<file path="src/rtl/quiz_pkg.sv">
// quiz_pkg -- shared types and constants for the quiz host controller.
//   state_e         : host FSM states (IDLE, CLEARING, ARMED, ANSWERING)
//   OWNER_*         : answer_owner encodings (11 is never driven)
//   SCORE_W_DEFAULT : default score width in bits
package quiz_pkg;

  typedef enum logic [1:0] {
    ST_IDLE      = 2'd0,
    ST_CLEARING  = 2'd1,
    ST_ARMED     = 2'd2,
    ST_ANSWERING = 2'd3
  } state_e;

  localparam logic [1:0] OWNER_NONE = 2'b00;
  localparam logic [1:0] OWNER_U1   = 2'b01;
  localparam logic [1:0] OWNER_U2   = 2'b10;

  localparam int SCORE_W_DEFAULT = 8;

endpackage

</file>
<file path="src/rtl/quiz_answer_timer.sv">
// quiz_answer_timer -- loadable up/down counter shared by the host FSM.
// It counts down to pace the arbiter-clear window and counts up to time the
// judge's answer window.
// Ports:
//   clk          : clock, rising edge
//   rst          : asynchronous active-low reset (count -> 0)
//   i_clear      : synchronous clear to 0 (highest priority)
//   i_load       : synchronous load of i_load_val
//   i_load_val   : value loaded when i_load is high
//   i_en         : count enable
//   i_down       : 1 = count down, 0 = count up
//   o_clear_done : count is 0 (end of a down-counted clear window)
//   o_expire     : count equals EXPIRE_VAL (last cycle of the answer window)
module quiz_answer_timer #(
  parameter int CNT_W      = 5,
  parameter int EXPIRE_VAL = 15
) (
  input  logic             clk,
  input  logic             rst,
  input  logic             i_clear,
  input  logic             i_load,
  input  logic [CNT_W-1:0] i_load_val,
  input  logic             i_en,
  input  logic             i_down,
  output logic             o_clear_done,
  output logic             o_expire
);

  localparam logic [CNT_W-1:0] EXPIRE_CNT = CNT_W'(EXPIRE_VAL);

  logic [CNT_W-1:0] r_count;

  always_ff @(posedge clk or negedge rst) begin
    if (!rst) begin
      r_count <= '0;
    end else if (i_clear) begin
      r_count <= '0;
    end else if (i_load) begin
      r_count <= i_load_val;
    end else if (i_en) begin
      r_count <= i_down ? (r_count - 1'b1) : (r_count + 1'b1);
    end
  end

  assign o_clear_done = (r_count == '0);
  assign o_expire     = (r_count == EXPIRE_CNT);

endmodule

</file>
<file path="src/rtl/quiz_host_controller.sv">
// quiz_host_controller -- quiz host sequencer around a fastest-finger arbiter.
// Arms the arbiter, latches which contestant buzzed, waits for the judge's
// verdict (or a timeout) and keeps running scores.
// Build option: define QUIZ_PENALTY_EN to make wrong answers and timeouts
// cost the answering contestant one point (saturating at 0). Without it,
// wrong answers and timeouts leave the scores untouched.
// Ports:
//   clk                        : clock, rising edge
//   rst                        : asynchronous active-low reset
//   start_round                : one-cycle request to arm a round (IDLE only)
//   winner_user1/winner_user2  : latched winner lines from the arbiter
//   judge_correct/judge_wrong  : one-cycle verdict pulses
//   arb_clear                  : active-high clear to the arbiter
//   answer_owner               : 00 none, 01 user1, 10 user2
//   score_user1/score_user2    : running scores, saturating
//   round_done/tie_seen/timeout: one-cycle event pulses
//   busy                       : high in every state except IDLE
module quiz_host_controller
  import quiz_pkg::*;
#(
  parameter int ANSWER_TIMEOUT = 1000,
  parameter int CLEAR_CYCLES   = 2,
  parameter int SCORE_W        = SCORE_W_DEFAULT
) (
  input  logic               clk,
  input  logic               rst,
  input  logic               start_round,
  input  logic               winner_user1,
  input  logic               winner_user2,
  input  logic               judge_correct,
  input  logic               judge_wrong,
  output logic               arb_clear,
  output logic [1:0]         answer_owner,
  output logic [SCORE_W-1:0] score_user1,
  output logic [SCORE_W-1:0] score_user2,
  output logic               round_done,
  output logic               tie_seen,
  output logic               timeout,
  output logic               busy
);

  // One counter serves both windows, so size it for the longer one.
  localparam int TMR_MAX = (ANSWER_TIMEOUT > CLEAR_CYCLES) ? ANSWER_TIMEOUT : CLEAR_CYCLES;
  localparam int TMR_W   = $clog2(TMR_MAX + 1);
  localparam logic [TMR_W-1:0] CLR_LOAD = TMR_W'(CLEAR_CYCLES - 1);

  function automatic logic [SCORE_W-1:0] sat_inc(input logic [SCORE_W-1:0] v);
    return (&v) ? v : (v + 1'b1);
  endfunction

`ifdef QUIZ_PENALTY_EN
  function automatic logic [SCORE_W-1:0] sat_dec(input logic [SCORE_W-1:0] v);
    return (v == '0) ? v : (v - 1'b1);
  endfunction
`endif

  state_e             r_state;
  logic               r_arb_clear;
  logic [1:0]         r_owner;
  logic [SCORE_W-1:0] r_score1;
  logic [SCORE_W-1:0] r_score2;
  logic               r_round_done;
  logic               r_tie;
  logic               r_timeout;
  logic               r_busy;

  logic w_one_win;
  logic w_tie;
  logic w_correct;
  logic w_wrong;
  logic w_tmr_clear;
  logic w_tmr_load;
  logic w_tmr_en;
  logic w_tmr_down;
  logic w_clear_done;
  logic w_expire;

  assign w_one_win = winner_user1 ^ winner_user2;
  assign w_tie     = winner_user1 & winner_user2;
  // Contradictory verdicts cancel each other out.
  assign w_correct = judge_correct & ~judge_wrong;
  assign w_wrong   = judge_wrong & ~judge_correct;

  // Load the clear window when entering CLEARING (from IDLE or after a tie);
  // hold the counter at 0 in IDLE/ARMED so ANSWERING always starts from 0.
  assign w_tmr_load  = ((r_state == ST_IDLE) && start_round) ||
                       ((r_state == ST_ARMED) && w_tie);
  assign w_tmr_clear = ((r_state == ST_IDLE) && !start_round) ||
                       ((r_state == ST_ARMED) && !w_tie);
  assign w_tmr_en    = ((r_state == ST_CLEARING) && !w_clear_done) ||
                       (r_state == ST_ANSWERING);
  assign w_tmr_down  = (r_state == ST_CLEARING);

  quiz_answer_timer #(
    .CNT_W      (TMR_W),
    .EXPIRE_VAL (ANSWER_TIMEOUT - 1)
  ) u_timer (
    .clk          (clk),
    .rst          (rst),
    .i_clear      (w_tmr_clear),
    .i_load       (w_tmr_load),
    .i_load_val   (CLR_LOAD),
    .i_en         (w_tmr_en),
    .i_down       (w_tmr_down),
    .o_clear_done (w_clear_done),
    .o_expire     (w_expire)
  );

  always_ff @(posedge clk or negedge rst) begin
    if (!rst) begin
      r_state      <= ST_IDLE;
      r_arb_clear  <= 1'b1;
      r_owner      <= OWNER_NONE;
      r_score1     <= '0;
      r_score2     <= '0;
      r_round_done <= 1'b0;
      r_tie        <= 1'b0;
      r_timeout    <= 1'b0;
      r_busy       <= 1'b0;
    end else begin
      r_round_done <= 1'b0;
      r_tie        <= 1'b0;
      r_timeout    <= 1'b0;
      case (r_state)
        ST_IDLE: begin
          if (start_round) begin
            r_state <= ST_CLEARING;
            r_busy  <= 1'b1;
          end
        end
        ST_CLEARING: begin
          if (w_clear_done) begin
            r_state     <= ST_ARMED;
            r_arb_clear <= 1'b0;
          end
        end
        ST_ARMED: begin
          if (w_tie) begin
            // Nobody wins a tie: clear the arbiter and re-arm.
            r_tie       <= 1'b1;
            r_state     <= ST_CLEARING;
            r_arb_clear <= 1'b1;
          end else if (w_one_win) begin
            r_state <= ST_ANSWERING;
            r_owner <= winner_user1 ? OWNER_U1 : OWNER_U2;
          end
        end
        ST_ANSWERING: begin
          // A verdict on the expiry cycle wins over the timeout.
          if (w_correct || w_wrong || w_expire) begin
            r_state      <= ST_IDLE;
            r_arb_clear  <= 1'b1;
            r_owner      <= OWNER_NONE;
            r_busy       <= 1'b0;
            r_round_done <= 1'b1;
            if (w_correct) begin
              if (r_owner == OWNER_U1) begin
                r_score1 <= sat_inc(r_score1);
              end else if (r_owner == OWNER_U2) begin
                r_score2 <= sat_inc(r_score2);
              end
            end else begin
              r_timeout <= !w_wrong;
`ifdef QUIZ_PENALTY_EN
              if (r_owner == OWNER_U1) begin
                r_score1 <= sat_dec(r_score1);
              end else if (r_owner == OWNER_U2) begin
                r_score2 <= sat_dec(r_score2);
              end
`else
`endif
            end
          end
        end
        default: begin
          r_state <= ST_IDLE;
        end
      endcase
    end
  end

  assign arb_clear    = r_arb_clear;
  assign answer_owner = r_owner;
  assign score_user1  = r_score1;
  assign score_user2  = r_score2;
  assign round_done   = r_round_done;
  assign tie_seen     = r_tie;
  assign timeout      = r_timeout;
  assign busy         = r_busy;

endmodule

</file>
<file path="config.mk">
export PLATFORM = asap7
export DESIGN_NAME = quiz_host_controller
export DESIGN_NICKNAME = d
export VERILOG_FILES = /design/src/rtl/quiz_pkg.sv /design/src/rtl/quiz_answer_timer.sv /design/src/rtl/quiz_host_controller.sv
export SDC_FILE = /design/constraint.sdc
export NUM_CORES = 1
export LEC_CHECK = 0
export BUFFER_PORTS_ARGS = -buffer_cell BUFx2_ASAP7_75t_R
export CAP_MARGIN = 15
export CORE_MARGIN = 1
export CORE_UTILIZATION = 40
export CORNER = BC
export DETAILED_ROUTE_END_ITERATION = 7
export PLACE_DENSITY = 0.66
export SLEW_MARGIN = 20
export SYNTH_ARGS = -nofsm -noshare
export SYNTH_HDL_FRONTEND = slang
export SYNTH_SLANG_ARGS = --single-unit
</file>
<file path="constraint.sdc">
# times in ps, capacitances in fF
create_clock -name clk -period 228 [get_ports clk]
set_clock_uncertainty 20 [all_clocks]
set_input_delay 34.2 -clock clk [delete_from_list [all_inputs] [get_ports clk]]
set_output_delay 34.2 -clock clk [all_outputs]
set_load 5 [all_outputs]
</file>
==> results of run 1 <==
==> worst max path at each step <==
stage	slack, ps	cells past startpoint	startpoint	to
6_report	10	5	r_state[1]	score_user2[4]
5_1_grt	6	5	u_timer.r_count[3]	u_timer.r_count[8]
4_1_cts	10	5	r_state[1]	score_user2[5]
3_5_place_dp	13	5	r_state[1]	score_user2[5]
3_3_place_gp	15	5	r_state[1]	score_user2[5]
2_1_floorplan	8	5	answer_owner[1]	score_user2[5]
==> layer usage <==
metal	up-vias	track usage [%]	share of wire (%)
M5	0	1.52	2.0
M4	15	1.83	7.9
M3	113	11.6	48
M7	-	0	0
M1	863	-	-
M2	1232	13.8	42
M6	0	0	0
==> metrics by stage <==
stage / std cells / hold slack, ps / worst slack (ps) / total power, mW
6_report: 366 / 1.56 / 9.99 / 1.34
5_1_grt: 366 / 0.315 / 5.86 / 1.39
4_1_cts: 365 / 0.338 / 10.2 / 1.34
3_5_place_dp: 350 / 19.3 / 13.4 / 1.19
3_3_place_gp: 350 / 18.9 / 14.8 / 1.19
2_1_floorplan: 255 / -11.6 / 7.79 / 1.10
==> cells by family (layout without fill, tap and decap cells) <==
kind of cell | Yosys count | in the layout
simple gates | 77 | 77
flops | 35 | 35
xor+xnor | 25 | 25
compound gates | 38 | 38
other cells | 1 | 35
buf+inv | 45 | 92
==> flip-flops by register name, summed over array words and instances, names as in the netlist <==
| register | cells |
|---|---|
| u_timer.r_count | 10 |
| score_user1 | 8 |
| score_user2 | 8 |
| answer_owner | 2 |
| r_state | 2 |
| arb_clear | 1 |
| busy | 1 |
| round_done | 1 |
| tie_seen | 1 |
| timeout | 1 |
==> final cells by class <==
type                       count  area (µm²)  area share (%)
tie                           35        1.53            3.95
inverter                      35        1.53            3.95
multi-input combinational    140        16.1            41.5
clock inverter                 1      0.0875           0.225
timing repair buffer          49        3.75            9.66
sequential                    35        13.3            34.2
clock buffer                   7       0.671            1.73
tap                           64        1.87            4.81
==> cell usage after synthesis (all sizes together) (8+ instances only) <==
library cell,instances,share of area [%]
AND2,13,3.6
INV,35,4.8
AO21,11,3.0
OR4,8,2.6
AND3,11,3.0
XNOR2,25,13
NOR2,8,2.4
BUF,10,2.8
AND4,8,2.6
OR3,10,2.7
NAND2,8,2.4
DFFASRHQN,35,42
==> power breakdown <==
part	switching, mW	internal, mW	total, mW
clock	0.0842	0.0677	0.152
sequential	0.0805	0.284	0.364
combinational	0.355	0.469	0.824
==> what timing repair did <==
action / in CTS / in global routing
endpoints found under the setup margin: 0 / 0
hold buffers: 7 / 1
endpoints found under the hold margin: 29 / 2
==> worst max-delay path, stage by stage, from the launching register on <==
cell and delay, ps:
DFFASRHQNx1 55, NOR2x2 17, AND5x2 36, AND4x2 33, AND3x1 26, XNOR2x1 17
==> run metrics, run 1 <==
status=finished clean; wire per inst=about 1.5 µm; first-pass GRT wire length=~920 µm; routed wl M3=271 µm; H-Tree Depth=2; FP Rows=32; clock buffer depth=2; clk sinks=35; Tcrit/Tclk final=between 90% and 100%; fill cell count=around 400; initial core utilization=roughly 42%; Worst VDD drop=~7.4 mV; critical path endpoint category=flip-flop; Most used DFF post-synth=DFFASRHQNx1; via/cell ratio=6.07; iteration-0 DRC count of the detailed router=63; Seq/Total Area, Yosys=41.7%; adder-cell share of the synthesized area=0%; P_leak=around 21 nW; clock slew at reported path FFs=approximately 25 ps; Synth async-reset ratio=100%; nets=between 300 and 400; R2R setup slack=10 ps; CP arrival=~220 ps; Max Cap Viol=0; max_slew headroom=approximately 82%; M4 layer wire length in the routed design=around 44 µm; Initial DRT Pass Iterations=2; largest family of logic cells by synthesized area=simple AND/OR/NAND/NOR gates; r2r endpoint=score_user2[4]; synthesized flop and latch total=35; antenna diode count=0; Post-Route WL=between 500 and 600 µm; synthesis-to-layout area growth=21.9%; final max-slew violation count=0; Tmin final=about 220 ps; dpl cell area=between 30 and 40 µm²; yosys warns=1; Clk Latency, worst-skew pair=between 30 and 40 ps; Avg Inst Size Synth=approximately 0.14 µm²; share of cells above drive strength 1=38.1%; commonest non-fill, non-tap cell in the layout=BUFx2; post-route design area=between 30 and 40 µm²; M2 Wirelength=between 200 and 250 µm; CTS tree=done; post-CTS setup buffers=0; total CTS buffers=5; HPWL after DPL=approximately 420 µm; core footprint=approximately 77 µm²; Final Setup Violations=0; RSZ-0062 raised after global routing=false; grt ovf=0; Required @ worst endpoint=approximately 230 ps; fmax=between 4000 and 5000 MHz; Distinct cells, synth=33; Vias=between 2000 and 2500; largest net degree at the start of global routing=16; worst hold path startpoint=start_round; I/O Buffers=29; R2R Path Start=r_state[1]; CTS resizes=0; Final Hold Violating Endpoints=0; Die Footprint=roughly 120 µm²; crit path max fanout=5; Slew @ Worst Pin=~57 ps; GRT Resource Usage Total=5.90%; Cells after Synth=~220; Hold Path Sink=busy; vias in the first global route=~2000; root buffer cell=BUFx2; post-synthesis simple-gate area fraction=around a quarter; Compound-Gate Fraction of Synth Area=14.4%; IO Pins=30; kind of critical path=flip-flop to flip-flop; Mapped Area=roughly 32 µm²; most frequent cells in the layout=BUFx2 (43), INVx1 (35), DFFASRHQNx1 (35), TIEHIx1 (35), XNOR2x2 (23); XOR/XNOR Fraction of Synth Area=about an eighth; Final TNS setup=0 ps; Reg2Reg Depth=5; Die W=10.9 µm; post-layout util=between 50% and 60%; Die Span Y=about 11 µm; Hold Path Class=input pin to flip-flop; DRC=0; worst hold path depth=3; element type at the critical path start=flip-flop; P per Cell Area=around 35000 mW/mm²; DRT antenna net count=0; GPL Wtd Cong=~0.51
Note: power is estimated with default switching activity, not from simulation.
==> run 2, diff against run 1 <==
- CAP_MARGIN: 15 -> default
- SETUP_SLACK_MARGIN: default -> 40.0
==> run metrics, run 2 (synthesis gave the netlist of run 1 again) <==
root buffer cell=BUFx2; final max-slew violation count=0; Die Footprint=between 100 and 150 µm²; busiest grt layer=M2; status=finished clean; antenna diode count=0; fill cell count=around 380; synthesis-to-layout area growth=42.1%; max_slew headroom=76.1%; Initial DRT Pass Iterations=2; CTS tree=done; CP max stage delay=49 ps; commonest non-fill, non-tap cell in the layout=BUFx3; P_leak=29.0 nW; DRC=0; nets=364; H-Tree Depth=2; wire per inst=roughly 1.6 µm; Final TNS setup=0 ps; RSZ-0062 raised after global routing=true; slowest CP cell=DFFASRHQNx1; Post-Route WL=~670 µm; clock slew at reported path FFs=about 28 ps; kind of critical path=flip-flop to flip-flop; Final Hold Violating Endpoints=0; worst hold path startpoint=judge_wrong; via/cell ratio=6.03; GPL Wtd Cong=approximately 0.5; iteration-0 DRC count of the detailed router=57; M3 GRT Util=13.5%; Vias=2543; fmax=between 4000 and 5000 MHz; initial core utilization=41.6%; DP Worst Slack=between 9 and 10 ps; clk sinks=35; Tot Pwr=~1.6 mW; Slew @ Worst Pin=~77 ps; Max Cap Viol=0; Reg with most FFs=u_timer.r_count; Final Setup Violations=0; GR Layer Usage M4=between 2 and 2.5%; clock buffer depth=2; crit path max fanout=2; share of cells above drive strength 1=slightly above 50%; R2R Path Start=u_timer.r_count[3]; FP Rows=32; vias in the first global route=about 2200; R2R setup slack=20 ps; worst setup margin=~20 ps; M2 Use GR=about 15%; Worst VDD drop=approximately 7.3 mV; total CTS buffers=5; P per Cell Area=roughly 35000 mW/mm²; HPWL after DPL=just over 400 µm; CP arrival=215 ps; max reg flops=10; Hold Path Class=input pin to flip-flop; most frequent cells in the layout=BUFx3 (62), BUFx2 (38), DFFASRHQNx1 (35), TIEHIx1 (35), INVx1 (28); core footprint=~77 µm²; element type at the critical path start=flip-flop; Tmin final=approximately 210 ps; Die W=roughly 11 µm; I/O Buffers=29; IO Pins=30; critical path endpoint category=flip-flop; Tcrit/Tclk final=between 90% and 100%; Clk Latency, worst-skew pair=around 40 ps; DRT antenna net count=0; crit-path cells=BUFx3 -> AND4x1 -> AND5x1 -> AO31x2 -> XNOR2x2 -> AND2x2; largest net degree at the start of global routing=22; Critical Path Source=u_timer.r_count[3]; Required @ worst endpoint=about 240 ps; Die Span Y=~11 µm; grt ovf=0; first-pass GRT wire length=between 1000 and 1500 µm; GRT Resource Usage Total=~6.7%
-- run 2: layer usage --
layer  wire length [µm]  share of wire [%]  vias up
M1                    -                  -      976
M2                  253                 38     1391
M3                  335                 50      148
M4                   60                9.0       26
M5                   20                3.0        2
M6                    0                  0        0
M7                    0                  0        -
-- run 2: critical path: cells and delay by family, from the launching register on --
family          cells  cell delay [ps]
flops               1               49
xor+xnor            1               20
buf+inv             1               17
simple gates        3               68
compound gates      1               20
-- run 2: final timing paths --
check	to	depth (start not counted)
worst min register to register	score_user2[7]	1
min in group asynchronous	arb_clear	4
max in group asynchronous	u_timer.r_count[0]	5
worst max-delay path	u_timer.r_count[8]	6
worst max register to register	u_timer.r_count[8]	6
worst min-delay path	timeout	3
-- run 2: where the power goes --
group          switching [mW]  internal [mW]
clock                  0.0895         0.0657
combinational           0.449          0.632
sequential             0.0601          0.284
-- run 2: area by class of cell --
class | count | area [µm²] | share of cell area, %
multi-input cells | 141 | 16.9 | 37.3
flip-flops and latches | 35 | 13.3 | 29.3
repair buffers | 104 | 9.23 | 20.4
well taps | 64 | 1.87 | 4.13
inverters | 35 | 1.69 | 3.74
tie cells | 35 | 1.53 | 3.39
clock buffers | 6 | 0.598 | 1.32
clock inverters | 2 | 0.175 | 0.387
-- run 2: per-stage QoR --
| stage | std cells | hold slack (ps) | instance area, µm² | utilization (%) |
|---|---|---|---|---|
| global route | 422 | 0.273 | 45.2 | 59.1 |
| floorplan | 255 | -11.6 | 33.4 | - |
| global placement | 348 | 19.5 | 37.4 | 48.9 |
| CTS | 404 | 0.241 | 43.2 | 56.5 |
| detailed placement | 348 | 19.8 | 37.4 | 48.9 |
| finish | 422 | 0.955 | 45.2 | 59.1 |
-- run 2: what timing repair did --
item                                    in CTS  in global routing
setup buffers                               40                 16
endpoints found under the hold margin       25                  2
pin swaps                                   31                 30
resized for setup                           19                 16
endpoints found under the setup margin      30                 41
hold buffers                                 7                  2
gates cloned                                 1                  0
==> run 3, diff against run 2 <==
- ABC_AREA: default -> 1
- CORE_UTILIZATION: 40 -> 50
- PLACE_DENSITY: 0.66 -> 0.77
==> run metrics, run 3 <==
CP max stage delay=roughly 57 ps; element type at the critical path start=flip-flop; GRT Resource Usage Total=7.56%; DRC=0; yosys warns=1; Synth async-reset ratio=100%; r2r endpoint=u_timer.r_count[9]; antenna diode count=0; RSZ-0062 raised after global routing=true; Hold Path Class=input pin to flip-flop; max_slew headroom=62.2%; vias in the first global route=between 2000 and 3000; worst setup margin=roughly 13 ps; most frequent cells in the layout=BUFx3 (64), INVx1 (38), BUFx2 (36); Worst VDD drop=approximately 8.5 mV; crit path max fanout=8; largest net degree at the start of global routing=36; DRT antenna net count=0; Post-Route WL=between 600 and 700 µm; core footprint=between 60 and 70 µm²; M4 layer wire length in the routed design=51 µm; Seq/Total Area, Yosys=between 30 and 40%; CTS tree=done; clock buffer depth=2; Critical Path Source=r_state[0]; Slew @ Worst Pin=between 100 and 150 ps; Distinct cells, synth=30; top cells by area, synth=DFFASRHQNx1 (37%), XOR2x2 (9.9%), OAI21x1 (9.5%), NOR2x1 (6.1%), NAND2x1 (5.9%); R2R Path Start=r_state[0]; FP Rows=30; Reg2Reg Depth=9; Reg with most FFs=u_timer.r_count; HPWL after DPL=roughly 460 µm; kind of critical path=flip-flop to flip-flop; commonest non-fill, non-tap cell in the layout=BUFx3; iteration-0 DRC count of the detailed router=just over 40; Final TNS setup=0 ps; status=finished clean; worst hold path depth=4; R2R setup slack=approximately 13 ps; final max-slew violation count=0; slowest CP cell=DFFASRHQNx1; post-route design area=between 40 and 50 µm²; Die Span Y=roughly 10 µm; Die Footprint=about 110 µm²; critical path endpoint category=flip-flop; first-pass GRT wire length=between 1000 and 1500 µm; most common cell in the netlist=INVx1; clock slew at reported path FFs=about 23 ps; sw frac=44.5%; Initial DRT Pass Iterations=2; share of cells above drive strength 1=approximately 46%; GPL Wtd Cong=around 0.53; dpl cell area=roughly 41 µm²; Final Hold Violating Endpoints=0; share of power burned in registers=19.2%; M2 Wirelength=between 200 and 250 µm; routed wl M3=between 300 and 400 µm; Mapped Area=about 36 µm²; H-Tree Depth=2; Synth top area share=a little under two fifths; most frequent cells after synthesis=INVx1 (47), DFFASRHQNx1 (35), OAI21x1 (29), NOR2x1 (25), NAND2x1 (24); worst hold path startpoint=start_round; P per Cell Area=about 38000 mW/mm²; IO Pins=30; Tmin final=215 ps; Clk network pwr share=slightly above 8%; via/cell ratio=approximately 5.7; wire per inst=around 1.4 µm; Most used DFF post-synth=DFFASRHQNx1; Die W=10.4 µm; P_leak=between 30 and 40 nW; I/O Buffers=29; Avg Inst Size Synth=0.135 µm²; nets=just over 400; P_int=approximately 1.0 mW; clk sinks=35; DP Worst Slack=approximately 6 ps; total CTS buffers=5; Max Cap Viol=0; synthesis-to-layout area growth=36.6%; synthesized flop and latch total=35; Comb pwr share=between 70 and 80%; Required @ worst endpoint=about 230 ps; Hold Path Sink=busy; CP arrival=~220 ps; Crit path top cell by count=NAND2x1; Tcrit/Tclk final=between 90% and 100%; initial core utilization=52.5%; Cells after Synth=roughly 260; Final Setup Violations=0; post-synth top area cell=DFFASRHQNx1; P_sw=0.832 mW; grt ovf=0; fmax=4650 MHz; Clk Latency, worst-skew pair=38 ps; crit-path cells=INVx6 -> NAND2x2 -> XOR2x2 -> NAND2x1 -> NOR2x1 -> INVx1 -> OAI21x1 -> NAND2x1 -> AOI21x1; root buffer cell=BUFx2; post-layout util=a little under three quarters; Vias=roughly 2600; max reg flops=10; Tot Pwr=about 1.9 mW
[run 3: cell count changes after synthesis, moves of 5 or more]
| cell | delta |
|---|---|
| AOI21x1 | +8 |
| OAI21x1 | +26 |
| OR3x1 | -9 |
| XOR2x2 | +22 |
| AND4x1 | -7 |
| NAND2x1 | +17 |
| INVx1 | +12 |
| OA21x2 | -5 |
| XNOR2x2 | -20 |
| NOR2x1 | +18 |
| BUFx2 | -7 |
[run 3: logic make-up (layout without fill, tap and decap cells)]
kind of cell    count (synthesis)  in the layout  share of synthesized area (%)
xor+xnor                       25             25                           11.3
fa+ha+maj                       1              1                          0.369
flops                          35             35                           37.3
compound gates                 58             58                           18.3
buf+inv                        56            158                           8.15
other cells                     1             35                          0.123
simple gates                   88             89                           24.5
[run 3: through the flow]
step,hold slack [ps],instances
finish,4.77,461
global route,4.46,461
CTS,3.53,441
detailed placement,18.3,391
global placement,18.0,391
floorplan,-11.6,298
[run 3: worst max-delay path by stage]
stage	end	slack [ps]	depth (start not counted)
5_1_grt	u_timer.r_count[7]	6	8
6_report	u_timer.r_count[9]	13	9
3_5_place_dp	u_timer.r_count[8]	6	8
3_3_place_gp	u_timer.r_count[7]	8	8
2_1_floorplan	u_timer.r_count[1]	11	9
4_1_cts	u_timer.r_count[9]	14	9
[run 3: cell type report]
| class | instances | area, µm² |
|---|---|---|
| inverters | 51 | 2.51 |
| clock buffers | 8 | 0.787 |
| flip-flops and latches | 35 | 13.3 |
| repair buffers | 99 | 8.51 |
| fillers | 325 | 19.2 |
| well taps | 60 | 1.75 |
| multi-input cells | 173 | 20.3 |
| tie cells | 35 | 1.53 |
[run 3: power by group through the flow]
stage          Sequential [mW]  Clock, mW  Combinational (mW)
6_report                 0.360      0.152                1.36
5_1_grt                  0.364      0.161                1.41
4_1_cts                  0.360      0.153                1.28
3_5_place_dp             0.383          0                1.11
3_3_place_gp             0.382          0                1.10
2_1_floorplan            0.370          0                1.00
[run 3: repair_timing]
| item | CTS | global route |
|---|---|---|
| gates resized for setup | 12 | 19 |
| setup endpoints to repair | 31 | 40 |
| setup buffers | 36 | 20 |
| hold buffers | 5 | 0 |
| hold endpoints to repair | 39 | 0 |
| pin swaps | 33 | 25 |
| cloned | 1 | 0 |
[run 3: layer usage]
layer	track usage, %	part of all wire [%]	vias up
M3	16.6	54	124
M2	16.0	35	1408
M7	0	0	-
M1	-	-	1055
M5	2.23	2.7	0
M4	1.77	7.8	23
M6	0	0	0
[run 3: worst max-delay path, delay by kind of cell, from the launching register on]
family,cells,cell delay [ps]
xor+xnor,1,34
buf+inv,2,19
compound gates,2,19
flops,1,57
simple gates,4,50
